[config.mk]
export PLATFORM = ihp-sg13g2
export DESIGN_NAME = serial_lane_write_buffer
export DESIGN_NICKNAME = d
export VERILOG_FILES = /design/src/rtl/serial_lane_write_buffer.sv
export SDC_FILE = /design/constraint.sdc
export NUM_CORES = 1
export LEC_CHECK = 0
export ABC_AREA = 1
export BUFFER_PORTS_ARGS = -buffer_cell sg13g2_buf_2
export CORE_MARGIN = 17
export CORE_UTILIZATION = 40
export DETAILED_ROUTE_END_ITERATION = 8
export PLACE_DENSITY_LB_ADDON = 0.15
export SKIP_CTS_REPAIR_TIMING = 1
export SYNTH_ARGS = -nofsm -noshare
export SYNTH_HDL_FRONTEND = slang
export SYNTH_SLANG_ARGS = --single-unit
export TNS_END_PERCENT = 100
[constraint.sdc]
create_clock -name sys_clk -period 1.6 [get_ports sys_clk]
set_input_delay 0.32 -clock sys_clk [delete_from_list [all_inputs] [get_ports sys_clk]]
set_output_delay 0.32 -clock sys_clk [all_outputs]
set_load 0.1 [all_outputs]
[src/rtl/serial_lane_write_buffer.sv]
// Shifts a parallel word onto LANES output lines, one beat per write_sig strobe.
// A one-word pending slot lets back-to-back words stream without an idle gap.
module serial_lane_write_buffer #(
    parameter int   BUF_SIZE   = 8,
    parameter int   LANES      = 1,
    parameter bit   MSB_FIRST  = 1'b1,
    parameter logic IDLE_LEVEL = 1'b1,
    localparam int  BEATS      = BUF_SIZE / LANES,
    localparam int  CNT_W      = $clog2(BEATS + 1)
) (
    input  logic                sys_clk,
    input  logic                rst,
    input  logic                start,
    input  logic [BUF_SIZE-1:0] data_in,
    input  logic [CNT_W-1:0]    write_count,
    input  logic                write_sig,
    input  logic                abort,
    output logic [LANES-1:0]    data_out,
    output logic                ready,
    output logic                busy,
    output logic                done_sig,
    output logic                word_done
);

    localparam logic [CNT_W-1:0] BEATS_C   = CNT_W'(BEATS);
    localparam logic [LANES-1:0] IDLE_BEAT = {LANES{IDLE_LEVEL}};

    typedef enum logic {IDLE, SHIFT} state_t;

    state_t              state;
    logic [BUF_SIZE-1:0] shift_reg;
    logic [CNT_W-1:0]    remaining;
    logic                pending_valid;
    logic [BUF_SIZE-1:0] pending_data;
    logic [CNT_W-1:0]    pending_count;
    logic                extra_done;

    logic                accept;
    logic                last_beat;
    logic                nxt_valid;
    logic [BUF_SIZE-1:0] nxt_data;
    logic [CNT_W-1:0]    nxt_count;

    function automatic logic [LANES-1:0] first_beat(input logic [BUF_SIZE-1:0] word);
        return MSB_FIRST ? word[BUF_SIZE-1 -: LANES] : word[LANES-1:0];
    endfunction

    function automatic logic [BUF_SIZE-1:0] shift_out(input logic [BUF_SIZE-1:0] word);
        return MSB_FIRST ? (word << LANES) : (word >> LANES);
    endfunction

    function automatic logic [CNT_W-1:0] clamp(input logic [CNT_W-1:0] count);
        return (count > BEATS_C) ? BEATS_C : count;
    endfunction

    assign accept    = start && !pending_valid;
    assign last_beat = write_sig && (remaining == CNT_W'(1));
    assign ready     = !pending_valid;
    assign done_sig  = (state == IDLE) && !pending_valid;

    // The word that follows the active one: the pending slot wins over a fresh start.
    always_comb begin
        nxt_valid = pending_valid || accept;
        nxt_data  = pending_valid ? pending_data : data_in;
        nxt_count = pending_valid ? pending_count : clamp(write_count);
    end

    // NOTE: all state is updated with non-blocking assignments so every branch below
    // reads the pre-edge values, regardless of statement order.
    always_ff @(posedge sys_clk or negedge rst) begin
        if (!rst) begin
            state         <= IDLE;
            shift_reg     <= '0;
            remaining     <= '0;
            pending_valid <= 1'b0;
            pending_data  <= '0;
            pending_count <= '0;
            extra_done    <= 1'b0;
            data_out      <= IDLE_BEAT;
            busy          <= 1'b0;
            word_done     <= 1'b0;
        end else begin
            word_done  <= extra_done;
            extra_done <= 1'b0;
            if (abort) begin
                state         <= IDLE;
                remaining     <= '0;
                pending_valid <= 1'b0;
                data_out      <= IDLE_BEAT;
                busy          <= 1'b0;
                word_done     <= 1'b0;
            end else begin
                case (state)
                    IDLE: begin
                        if (nxt_valid) begin
                            if (nxt_count != '0) begin
                                state     <= SHIFT;
                                busy      <= 1'b1;
                                data_out  <= first_beat(nxt_data);
                                shift_reg <= shift_out(nxt_data);
                                remaining <= nxt_count;
                            end else begin
                                word_done <= 1'b1;
                            end
                        end
                    end
                    SHIFT: begin
                        if (last_beat) begin
                            word_done     <= 1'b1;
                            pending_valid <= 1'b0;
                            if (nxt_valid && nxt_count != '0) begin
                                data_out  <= first_beat(nxt_data);
                                shift_reg <= shift_out(nxt_data);
                                remaining <= nxt_count;
                            end else begin
                                // A zero-length follow-on word still owes its own pulse.
                                extra_done <= nxt_valid;
                                state      <= IDLE;
                                busy       <= 1'b0;
                                data_out   <= IDLE_BEAT;
                                remaining  <= '0;
                            end
                        end else begin
                            if (write_sig) begin
                                data_out  <= first_beat(shift_reg);
                                shift_reg <= shift_out(shift_reg);
                                remaining <= remaining - CNT_W'(1);
                            end
                            if (accept) begin
                                pending_valid <= 1'b1;
                                pending_data  <= data_in;
                                pending_count <= clamp(write_count);
                            end
                        end
                    end
                    default: state <= IDLE;
                endcase
            end
        end
    end

endmodule

# --- Word-level counts from Yosys, hierarchy flattened ---
# Index checks and enable logic that the tools add are counted.
op_classes:
  n_addsub: 1
  mul: 0
  n_div: 0
  n_lt_le_gt_ge: 1
  n_eq_ne: 10
  shifts: 0
  n_mux: 48
  bitwise: 3
  reduce_logical: 14
ops:
  columns: ["op", "n"]
  rows:
  - ["2-to-1 mux 8 bit", 6]
  - ["2-to-1 mux 4 bit", 8]
  - ["2-to-1 mux 1 bit", 28]
  - ["one-hot mux 8 bit (2 select lines)", 1]
  - ["inequality test 3 x 2 -> 1 bit, second input constant", 4]
  - ["one-hot mux 1 bit (2 select lines)", 4]
  - ["one-hot mux 4 bit (2 select lines)", 1]
  - ["AND reduction 4 bit", 2]
  - ["inequality test 3 bit, second input constant", 2]
  - ["AND reduction 5 bit", 1]
  - ["== test 4 x 1 -> 1 bit, second input constant", 1]
  - ["> comparator 4 bit, second input constant", 1]
  - ["logical AND 1 bit", 4]
  - ["inequality test 4 x 3 -> 1 bit, second input constant", 1]
  - ["nonzero test 4 bit", 1]
  - ["subtractor 4 x 1 -> 4 bit, second input constant", 1]
  - ["NOT 1 bit", 3]
  - ["AND reduction 3 bit", 1]
  - ["nonzero test 3 bit", 1]
  - ["inequality test 2 x 1 -> 1 bit, second input constant", 1]
  - ["inequality test 2 bit, second input constant", 1]
  - ["AND reduction 2 bit", 1]
  - ["nonzero test 2 bit", 1]
  - ["logical NOT 1 bit", 1]
  - ["logical OR 1 bit", 1]
totals:
  register_bits: 30
  latch_bits: 0
  mem_bits_rw: 0
  rom_bits: 0
  out_inout_bits: 5
  memories: 0

# --- Logic depth before layout (Yosys ltp) ---
# Gate-level depths: netlist (run 1).
depth:
  ltp_word: 9
  depth_mapped: 12

# --- Worst setup path after synthesis (run 1) ---
# No wires, ideal clock.
synth_timing:
  kind: "register -> output"
  startpoint: "reg pending_valid"
  endpoint: "out done_sig"
  t_arrival_ns: 1.013
  t_required_ns: 1.280
  path_slack_ns: 0.267
  stages_incl_launch_ff: 4
  path_cell_list: "dfrbpq_1 buf_8 buf_1 nor2_1"
synth_via:
  elab_chain_len: 2
synth_rtl:
  columns: ["element", "line_no", "source"]
  rows:
  - ["from (decl)", "33", "logic pending_valid;"]
  - ["from (signal assigned)", "75", "pending_valid <= 1'b0;"]
  - ["from (signal assigned)", "88", "pending_valid <= 1'b0;"]
  - ["from (signal assigned)", "110", "pending_valid <= 1'b0;"]
  - ["logical NOT 1 bit", "59", "assign done_sig = (state == IDLE) && !pending_valid;"]
  - ["logical AND 1 bit", "59", null]
  - ["to (decl)", "21", "output logic done_sig,"]
# Every way passes these cells.

# --- Worst setup path after layout (run 1) ---
layout_timing:
  startpoint: "reg pending_valid"
  endpoint: "out ready"
layout_via:
  elab_chain_len: 1
layout_rtl:
  columns: ["element", "line_no", "source"]
  rows:
  - ["logical NOT 1 bit", "58", "assign ready = !pending_valid;"]
  - ["to (decl)", "19", "output logic ready,"]
# Every way passes these cells.

==> results of run 1 <==
## kinds of logic after synthesis
group | count (synthesis)
and+or+nand+nor | 105
AOI/OAI and AO/OA | 38
buffers and inverters | 35
DFF | 29
muxes | 4
xor gates and xnor gates | 1
## synthesized netlist by cell type, drive strengths merged
master,number,area [µm²]
nor2b,6,54.43
and3,1,12.70
mux2,4,72.58
nor2,15,127.0
nand2,62,475.4
a21oi,14,132.5
o21ai,21,190.5
buf,4,47.17
xnor2,1,14.52
nor3,1,9.072
dfrbpq,29,1421
nand2b,1,14.52
inv,31,168.7
a22oi,2,21.70
nand3,19,172.4
a221oi,1,14.52
## metal layers
layer | up-vias | global-route usage
Metal1 | 782 | -
Metal2 | 548 | 0.1442
Metal3 | 18 | 0.08733
Metal4 | 0 | 0.001658
Metal5 | - | 0
## cell usage in the layout (no fill, tap or decap), drive strengths merged
| cell | n |
|---|---|
| nand2 | 62 |
| buf | 41 |
| inv | 34 |
| dfrbpq | 29 |
| o21ai | 21 |
| nand3 | 19 |
| nor2 | 15 |
| a21oi | 14 |
| nor2b | 6 |
| mux2 | 4 |
| a22oi | 2 |
| nor3 | 1 |
| nand2b | 1 |
| xnor2 | 1 |
| and3 | 1 |
| a221oi | 1 |
## worst max path at each step
| stage | start | endpoint | slack (ps) |
|---|---|---|---|
| floorplan | pending_valid$_DFFE_PN0P_ | done_sig | 270 |
| global route | pending_valid$_DFFE_PN0P_ | ready | 90 |
| detailed placement | write_sig | shift_reg[4]$_DFFE_PN0P_ | 240 |
| finish | pending_valid$_DFFE_PN0P_ | ready | 210 |
| global placement | write_sig | shift_reg[2]$_DFFE_PN0P_ | 280 |
| CTS | pending_valid$_DFFE_PN0P_ | ready | 190 |
## cell type report
cell class / instances / area [µm²] / share of cell area
clock buffer: 9 / 130.6 / 0.03937
inverter: 31 / 168.7 / 0.05085
timing repair buffer: 32 / 270.3 / 0.08147
sequential: 29 / 1421 / 0.4281
multi-input combinational: 148 / 1312 / 0.3953
clock inverter: 3 / 16.33 / 0.004921
## per-stage QoR
step | instance area, µm² | util | power, mW | cells
global route | 3319 | 0.4671 | 2.381 | 252
CTS | 3319 | 0.4671 | 2.278 | 252
global placement | 3172 | 0.4464 | 1.883 | 240
finish | 3319 | 0.4671 | 2.255 | 252
floorplan | 2948 | - | 1.759 | 212
detailed placement | 3172 | 0.4464 | 1.886 | 240
## worst max-delay path, delay by kind of cell (launching register included)
family | cells | cell delay (ps)
flip-flops | 1 | 220
buffers and inverters | 4 | 630
## power by group
part	total, mW	internal [mW]	switching [mW]
sequential	1.39	1.31	0.0842
clock	0.385	0.210	0.175
combinational	0.474	0.177	0.297
==> flow_metrics.py, run 1 <==
metrics = {
    "run": {
        "max_cap_violations": 0,
    },
    "die": {
        "rows": 22,
        "io-pin-count": 22,
        "coreArea_um2": 7105,
        "tap_cells": 0,
        "die-area_um2": 14370,
        "die_w_um": 119.9,
        "initial_core_util": 0.4150,
        "die_h_um": 119.9,
    },
    "hold_path": {
        "hold_end": "state$_DFF_PN0_",
        "hp-class": "in -> reg",
        "min_path_cells": 2,
        "min_from": "abort",
    },
    "cts": {
        "ctsHtreeMaxLevel": 3,
        "clk_pin_slew_ps": 40,
        "clock_path_buffers": 2,
        "cts-root-buf": "buf_4",
        "insertion_delay_ps": 220,
        "cts_tree": "built",
        "cts.sinks": 29,
        "numCtsBuffers": 9,
    },
    "layout": {
        "largest_register_ffs": 8,
        "drive_above_1_share": 0.1746,
        "synthToLayoutAreaGrowth_pct": 12.55,
        "nFillCells": 466,
        "fin_nets": 268,
        "antennaDiodeCount": 0,
    },
    "detailed_routing": {
        "vias": 1348,
        "via_per_inst": 5.349,
        "finalWirelength_mm": 5.119,
        "dr.pass1.iters": 4,
        "ant_nets": 0,
        "routed.top_layer": "Metal4",
        "drt_iter0_drc": 31,
        "wire_per_inst_um": 20.31,
        "wl_metal3_mm": 2.123,
        "routed-wl-metal4_um": 106,
        "metal2_length_mm": 2.889,
        "drc_errors": 0,
    },
    "pwr": {
        "cellLeakagePower_nw": 245.0,
        "pwr_density_cell_nw_per_um2": 679.4,
        "ir_drop_uv": 3433,
    },
    "yosys": {
        "synth_mux_area_frac": 0.02462,
        "synth_nets": 229,
        "ys_seq_area_frac": 0.4819,
        "syn_area_um2": 2948,
        "synth-xor-area-share": 0.004923,
        "synth_warnings": 1,
        "synth-simple-area-share": 0.2935,
        "synth-compound-area-share": 0.1218,
        "synth_comb_area_leader": "simple AND/OR/NAND/NOR gates",
        "ys_ff_latch": 29,
        "syn_avg_cell_area_um2": 13.91,
        "yosysUniqueCellTypes": 21,
        "synth_cells": 212,
    },
    "global_route": {
        "grt_max_degree": 9,
        "grt.total_usage": 0.05657,
        "gr-total-overflow": 0,
        "antenna_found_initial": 0,
        "grt_pass1_vias": 1477,
        "grt_pass1_wl_mm": 8.618,
    },
    "timing": {
        "setup_viol": 0,
        "timing.hold.ws_ps": 263.5,
        "finalSetupTns_ps": 0,
        "slew_violations": 0,
        "setup_slack_ps": 207.7,
        "max_freq_mhz": 718.3,
        "tightestPinTransition_ps": 240.3,
        "finalCritPeriodShare": 0.8702,
        "fin_skew_ps": 4.304,
        "final.min_clock_period_ps": 1392,
        "drv_fanout": 0,
        "hold_viol_final": 0,
        "slew_headroom": 0.9041,
        "rsz0062_at_grt": "no",
    },
    "setup_path": {
        "slowest_stage": "buf_2",
        "worst_setup_path_end_kind": "output port",
        "reg2reg_from": "remaining[1]$_DFFE_PN0P_",
        "r2r_end": "shift_reg[4]$_DFFE_PN0P_",
        "cp_data_required_time_ps": 1280,
        "crit_top_cell": "buf_1",
        "ff2ff_path_depth": 10,
        "crit_chain": "buf_1, inv_1, buf_1, buf_2",
        "worstPathArrival_ps": 1070,
        "critPathKind": "reg -> out",
        "cpPeakStageDelay_ps": 260,
        "path_max_fanout": 7,
        "reg2reg_slack_ps": 400,
        "cp-start-kind": "register",
    },
    "placed_design": {
        "io_buffer_count": 21,
        "hpwl_mm": 4.025,
        "pre_cts_ws_ps": 239.6,
        "gp_congestion": 0.4683,
    },
    "status": {
        "status": "finished, final reports clean",
    },
}
Power figures use the tool's default switching activity.
==> run 2, diff against run 1 <==
Settings changed: PLACE_DENSITY_LB_ADDON 0.15 to default.
Clock period 1.6 ns to 1.3 ns, I/O delays scaled along.
==> run 2 against run 1 <==
Worst hold slack lost 46 ps. Count of clock-buffer cells in the layout is the same. Final cell count grew 4.0%. Setup slack lost 72 ps. Critical endpoint is now shift_reg[3]$_DFFE_PN0P_. Non-clock buffer count grew 10. Combinational power grew 31%. Clock power grew 23%. Wire length shrank 1.9%.
==> flow_metrics.py, run 2 (same netlist as run 1, synthesis figures left out) <==
metrics = {
    "status": {
        "status": "finished, final reports clean",
    },
    "setup_path": {
        "cp-start-kind": "register",
        "worst_setup_path_end_kind": "register",
        "worstPathArrival_ps": 1260,
        "cp_data_required_time_ps": 1400,
        "path_max_fanout": 6,
        "critPathKind": "reg -> reg",
    },
    "timing": {
        "slew_headroom": 0.9123,
        "max_freq_mhz": 858.7,
        "hold_viol_final": 0,
        "drv_fanout": 0,
        "timing.hold.ws_ps": 217.3,
        "final.min_clock_period_ps": 1165,
        "tightestPinTransition_ps": 219.9,
        "finalCritPeriodShare": 0.8958,
        "setup_viol": 0,
        "slew_violations": 0,
        "fin_skew_ps": 5.310,
    },
    "run": {
        "max_cap_violations": 0,
    },
    "layout": {
        "fin_cells": 262,
        "multi_input_area_um2": 1312,
        "largest_register_ffs": 8,
        "fin_nets": 278,
        "nFillCells": 459,
        "synthToLayoutAreaGrowth_pct": 16.37,
        "layout_commonest_cell": "nand2_1",
        "register_area_um2": 1421,
        "antennaDiodeCount": 0,
        "drive_above_1_share": 0.1908,
        "final_cell_mix": "55 x nand2_1, 33 x inv_1, 29 x dfrbpq_1",
    },
    "cts": {
        "numCtsBuffers": 9,
        "cts.sinks": 29,
        "ctsHtreeMaxLevel": 3,
        "cts-root-buf": "buf_4",
        "cts_tree": "built",
        "clk_pin_slew_ps": 40,
        "insertion_delay_ps": 220,
        "clock_path_buffers": 2,
    },
    "global_route": {
        "grt_pass1_vias": 1505,
        "antenna_found_initial": 0,
        "gr-total-overflow": 0,
        "grt_pass1_wl_mm": 8.503,
        "grt_max_degree": 9,
        "grt.total_usage": 0.05534,
    },
    "pwr": {
        "internal_power_mw": 2.118,
        "pwr-share-comb": 0.222,
        "switching_share": 0.2463,
        "seqPwrFrac": 0.610,
        "cellLeakagePower_nw": 240.0,
        "p_sw_mw": 0.6924,
        "p_clk_frac": 0.168,
        "ir_drop_uv": 5417,
        "finalPower_mw": 2.811,
        "pwr_density_cell_nw_per_um2": 819.3,
    },
    "detailed_routing": {
        "wire_per_inst_um": 19.18,
        "metal2_length_mm": 2.776,
        "drt_iter0_drc": 80,
        "ant_nets": 0,
        "dr.pass1.iters": 4,
        "via_per_inst": 5.336,
        "finalWirelength_mm": 5.024,
        "vias": 1398,
        "routed-wl-metal4_um": 119,
        "drc_errors": 0,
        "wl_metal3_mm": 2.128,
    },
    "hold_path": {
        "hp-class": "in -> reg",
    },
    "die": {
        "coreArea_um2": 7105,
        "tap_cells": 0,
        "die_h_um": 119.9,
        "die-area_um2": 14370,
        "rows": 22,
        "die_w_um": 119.9,
        "io-pin-count": 22,
        "initial_core_util": 0.4150,
    },
    "placed_design": {
        "place_inst": 245,
        "io_buffer_count": 21,
        "hpwl_mm": 3.979,
        "gp_congestion": 0.4917,
    },
}
-- run 2: cell count changes in the layout (fill, tap and decap cells not counted), sizes merged --
cell,previous run,this run
buf,41,51
-- run 2: worst max-delay path: stages, from the launching register on --
cell,delay [ps]
dfrbpq_1,240
nor2_2,80
a21oi_1,130
nor2_2,80
nand2_2,50
nand2_2,70
a21oi_2,110
buf_1,150
nand3_1,100
nand2_1,50
-- run 2: final timing paths --
check | cells past startpoint | end | from | slack [ps]
max | 9 | shift_reg[3]$_DFFE_PN0P_ | pending_valid$_DFFE_PN0P_ | 140
min | 3 | pending_data[5]$_DFFE_PN0P_ | data_in[5] | 220
max reg2reg | 9 | shift_reg[3]$_DFFE_PN0P_ | pending_valid$_DFFE_PN0P_ | 140
min reg2reg | 2 | data_out$_DFFE_PN1P_ | data_out$_DFFE_PN1P_ | 280
max in group asynchronous | 2 | pending_count[0]$_DFFE_PN0P_ | rst | 750
min in group asynchronous | 1 | shift_reg[1]$_DFFE_PN0P_ | rst | 280
-- run 2: power groups by stage --
| stage | registers (mW) | logic (mW) | clock network, mW |
|---|---|---|---|
| detailed placement | 1.73 | 0.595 | 0 |
| CTS | 1.72 | 0.599 | 0.487 |
| floorplan | 1.73 | 0.439 | 0 |
| global route | 1.74 | 0.703 | 0.531 |
| global placement | 1.73 | 0.589 | 0 |
| finish | 1.72 | 0.623 | 0.472 |
-- run 2: area by class of cell --
class,count,share of cell area
flip-flops and latches,29,0.4141
inverters,31,0.04971
clock inverters,3,0.004759
repair buffers,42,0.1111
clock buffers,9,0.03808
multi-input cells,148,0.3823
-- run 2: through the flow --
step           utilization  TNS (ps)  setup WS, ps  cell area, µm²
2_1_floorplan            -         0         25.92            2950
3_3_place_gp        0.4522         0         54.55            3213
3_5_place_dp        0.4522         0         63.77            3213
4_1_cts             0.4729    -46.44        -46.44            3360
5_1_grt             0.4829   -0.7635       -0.7635            3431
6_report            0.4829         0         135.5            3431
-- run 2: metal layers --
metal	vias up	GRT usage	share of wire
Metal5	-	0	0
Metal4	0	0.001658	0.024
Metal3	12	0.08859	0.42
Metal2	585	0.1369	0.55
Metal1	801	-	-
==> run 3, diff against run 2 <==
--- a/config.mk
+++ b/config.mk
@@ -8,6 +8,7 @@
 export ABC_AREA = 1
 export BUFFER_PORTS_ARGS = -buffer_cell sg13g2_buf_2
+export CAP_MARGIN = 20
 export CORE_MARGIN = 17
-export CORE_UTILIZATION = 40
+export CORE_UTILIZATION = 35
 export DETAILED_ROUTE_END_ITERATION = 8
 export SKIP_CTS_REPAIR_TIMING = 1
==> constraint.sdc (replaced) <==
create_clock -name sys_clk -period 1.3 [get_ports sys_clk]
set_input_delay 0.13 -clock sys_clk [delete_from_list [all_inputs] [get_ports sys_clk]]
set_output_delay 0.13 -clock sys_clk [all_outputs]
set_load 0.1 [all_outputs]
==> run 3 against run 2 <==
Register-to-register slack better by 40 ps. Clock power up 1%. Critical path type is now reg -> out. First-iteration DRC count down 28%. Core utilization down 5.9 points. Largest cell class unchanged. Non-clock buffer count down 8.
==> flow_metrics.py, run 3 (same netlist as run 1, synthesis figures left out) <==
metrics = {
    "setup_path": {
        "reg2reg_from": "state$_DFF_PN0_",
        "critPathKind": "reg -> out",
        "cp_data_required_time_ps": 1170,
        "crit_start": "pending_valid$_DFFE_PN0P_",
        "cp-start-kind": "register",
        "worst_setup_path_end_kind": "output port",
        "path_max_fanout": 8,
        "worstPathArrival_ps": 1040,
    },
    "timing": {
        "finalCritPeriodShare": 0.9027,
        "rsz0062_at_grt": "no",
        "tightestPinTransition_ps": 246.4,
        "hold_viol_final": 0,
        "drv_fanout": 0,
        "slew_violations": 0,
        "slew_headroom": 0.9017,
        "finalSetupTns_ps": 0,
        "final.min_clock_period_ps": 1173,
        "fin_skew_ps": 6.354,
        "setup_slack_ps": 126.5,
        "setup_viol": 0,
        "max_freq_mhz": 852.2,
    },
    "global_route": {
        "gr-total-overflow": 0,
        "grt.total_usage": 0.05161,
        "grt_pass1_wl_mm": 8.949,
        "antenna_found_initial": 0,
        "grt_pass1_vias": 1521,
        "grt_max_degree": 9,
    },
    "detailed_routing": {
        "wire_per_inst_um": 20.28,
        "ant_nets": 0,
        "routed-wl-metal4_um": 212,
        "metal2_length_mm": 2.583,
        "vias": 1399,
        "dr.pass1.iters": 4,
        "drt_iter0_drc": 58,
        "drc_errors": 0,
        "wl_metal3_mm": 2.356,
        "finalWirelength_mm": 5.152,
        "via_per_inst": 5.508,
    },
    "die": {
        "die_w_um": 125.8,
        "die-area_um2": 15820,
        "die_h_um": 125.8,
        "tap_cells": 0,
        "coreArea_um2": 7929,
        "initial_core_util": 0.3719,
        "io-pin-count": 22,
        "rows": 23,
    },
    "layout": {
        "final_cell_mix": "54 x nand2_1, 33 x inv_1, 29 x dfrbpq_1",
        "drive_above_1_share": 0.1969,
        "layout_commonest_cell": "nand2_1",
        "nFillCells": 516,
        "design_area_um2": 3360,
        "largest_register_ffs": 8,
        "antennaDiodeCount": 0,
        "synthToLayoutAreaGrowth_pct": 13.97,
        "fin_nets": 270,
    },
    "pwr": {
        "switching_share": 0.2476,
        "pwr-share-comb": 0.213,
        "internal_power_mw": 2.098,
        "pwr_density_cell_nw_per_um2": 830.1,
        "p_sw_mw": 0.6906,
        "ir_drop_uv": 18290,
        "p_clk_frac": 0.172,
        "cellLeakagePower_nw": 295.5,
        "seqPwrFrac": 0.616,
    },
    "cts": {
        "clk_pin_slew_ps": 40,
        "cts_tree": "built",
        "clock_path_buffers": 2,
        "cts.sinks": 29,
        "insertion_delay_ps": 220,
        "cts-root-buf": "buf_4",
        "ctsHtreeMaxLevel": 3,
        "numCtsBuffers": 9,
    },
    "placed_design": {
        "io_buffer_count": 21,
        "gp_congestion": 0.4835,
        "placed_cell_area_um2": 3206,
        "pre_cts_ws_ps": 131.5,
        "hpwl_mm": 3.996,
    },
    "hold_path": {
        "hp-class": "in -> reg",
        "min_from": "write_count[0]",
    },
    "run": {
        "max_cap_violations": 0,
    },
    "status": {
        "status": "finished, final reports clean",
    },
}
-- run 3: per-stage QoR --
step	instances	hold WS, ps	power, mW	utilization
global route	254	76.12	2.961	0.4238
detailed placement	242	278.4	2.330	0.4043
finish	254	86.25	2.789	0.4238
CTS	254	77.34	2.817	0.4229
global placement	242	276.0	2.317	0.4043
floorplan	212	217.9	2.165	-
-- run 3: worst paths after layout --
path / to / slack, ps / cells after the start
max in group asynchronous: pending_count[1]$_DFFE_PN0P_ / 850 / 2
setup / recovery: ready / 130 / 4
hold reg to reg: shift_reg[6]$_DFFE_PN0P_ / 290 / 2
hold / removal: pending_count[0]$_DFFE_PN0P_ / 90 / 3
min in group asynchronous: shift_reg[4]$_DFFE_PN0P_ / 140 / 1
setup reg to reg: pending_count[2]$_DFFE_PN0P_ / 180 / 7
-- run 3: layer usage --
layer	part of all wire	vias to the layer above	track usage
Metal5	0	-	0
Metal4	0.041	0	0.002707
Metal3	0.46	30	0.08680
Metal2	0.50	585	0.1212
Metal1	-	784	-
-- run 3: critical path, cell delays in order (launching register included) --
cell      delay (ps)
dfrbpq_1         230
buf_1            130
inv_2             50
buf_1            160
buf_2            260
-- run 3: layout make-up --
cell class	count	area [µm²]	share of cell area
clock inverter	3	16.33	0.004860
inverter	31	170.6	0.05076
multi-input combinational	148	1315	0.3915
timing repair buffer	34	306.6	0.09125
sequential	29	1421	0.4228
clock buffer	9	130.6	0.03888
-- run 3: power by group through the flow --
stage | combinational (mW) | clock [mW] | sequential [mW]
final | 0.593 | 0.479 | 1.72
after global routing | 0.675 | 0.537 | 1.75
after CTS | 0.596 | 0.498 | 1.72
after detailed placement | 0.597 | 0 | 1.73
after global placement | 0.588 | 0 | 1.73
after floorplan | 0.439 | 0 | 1.73
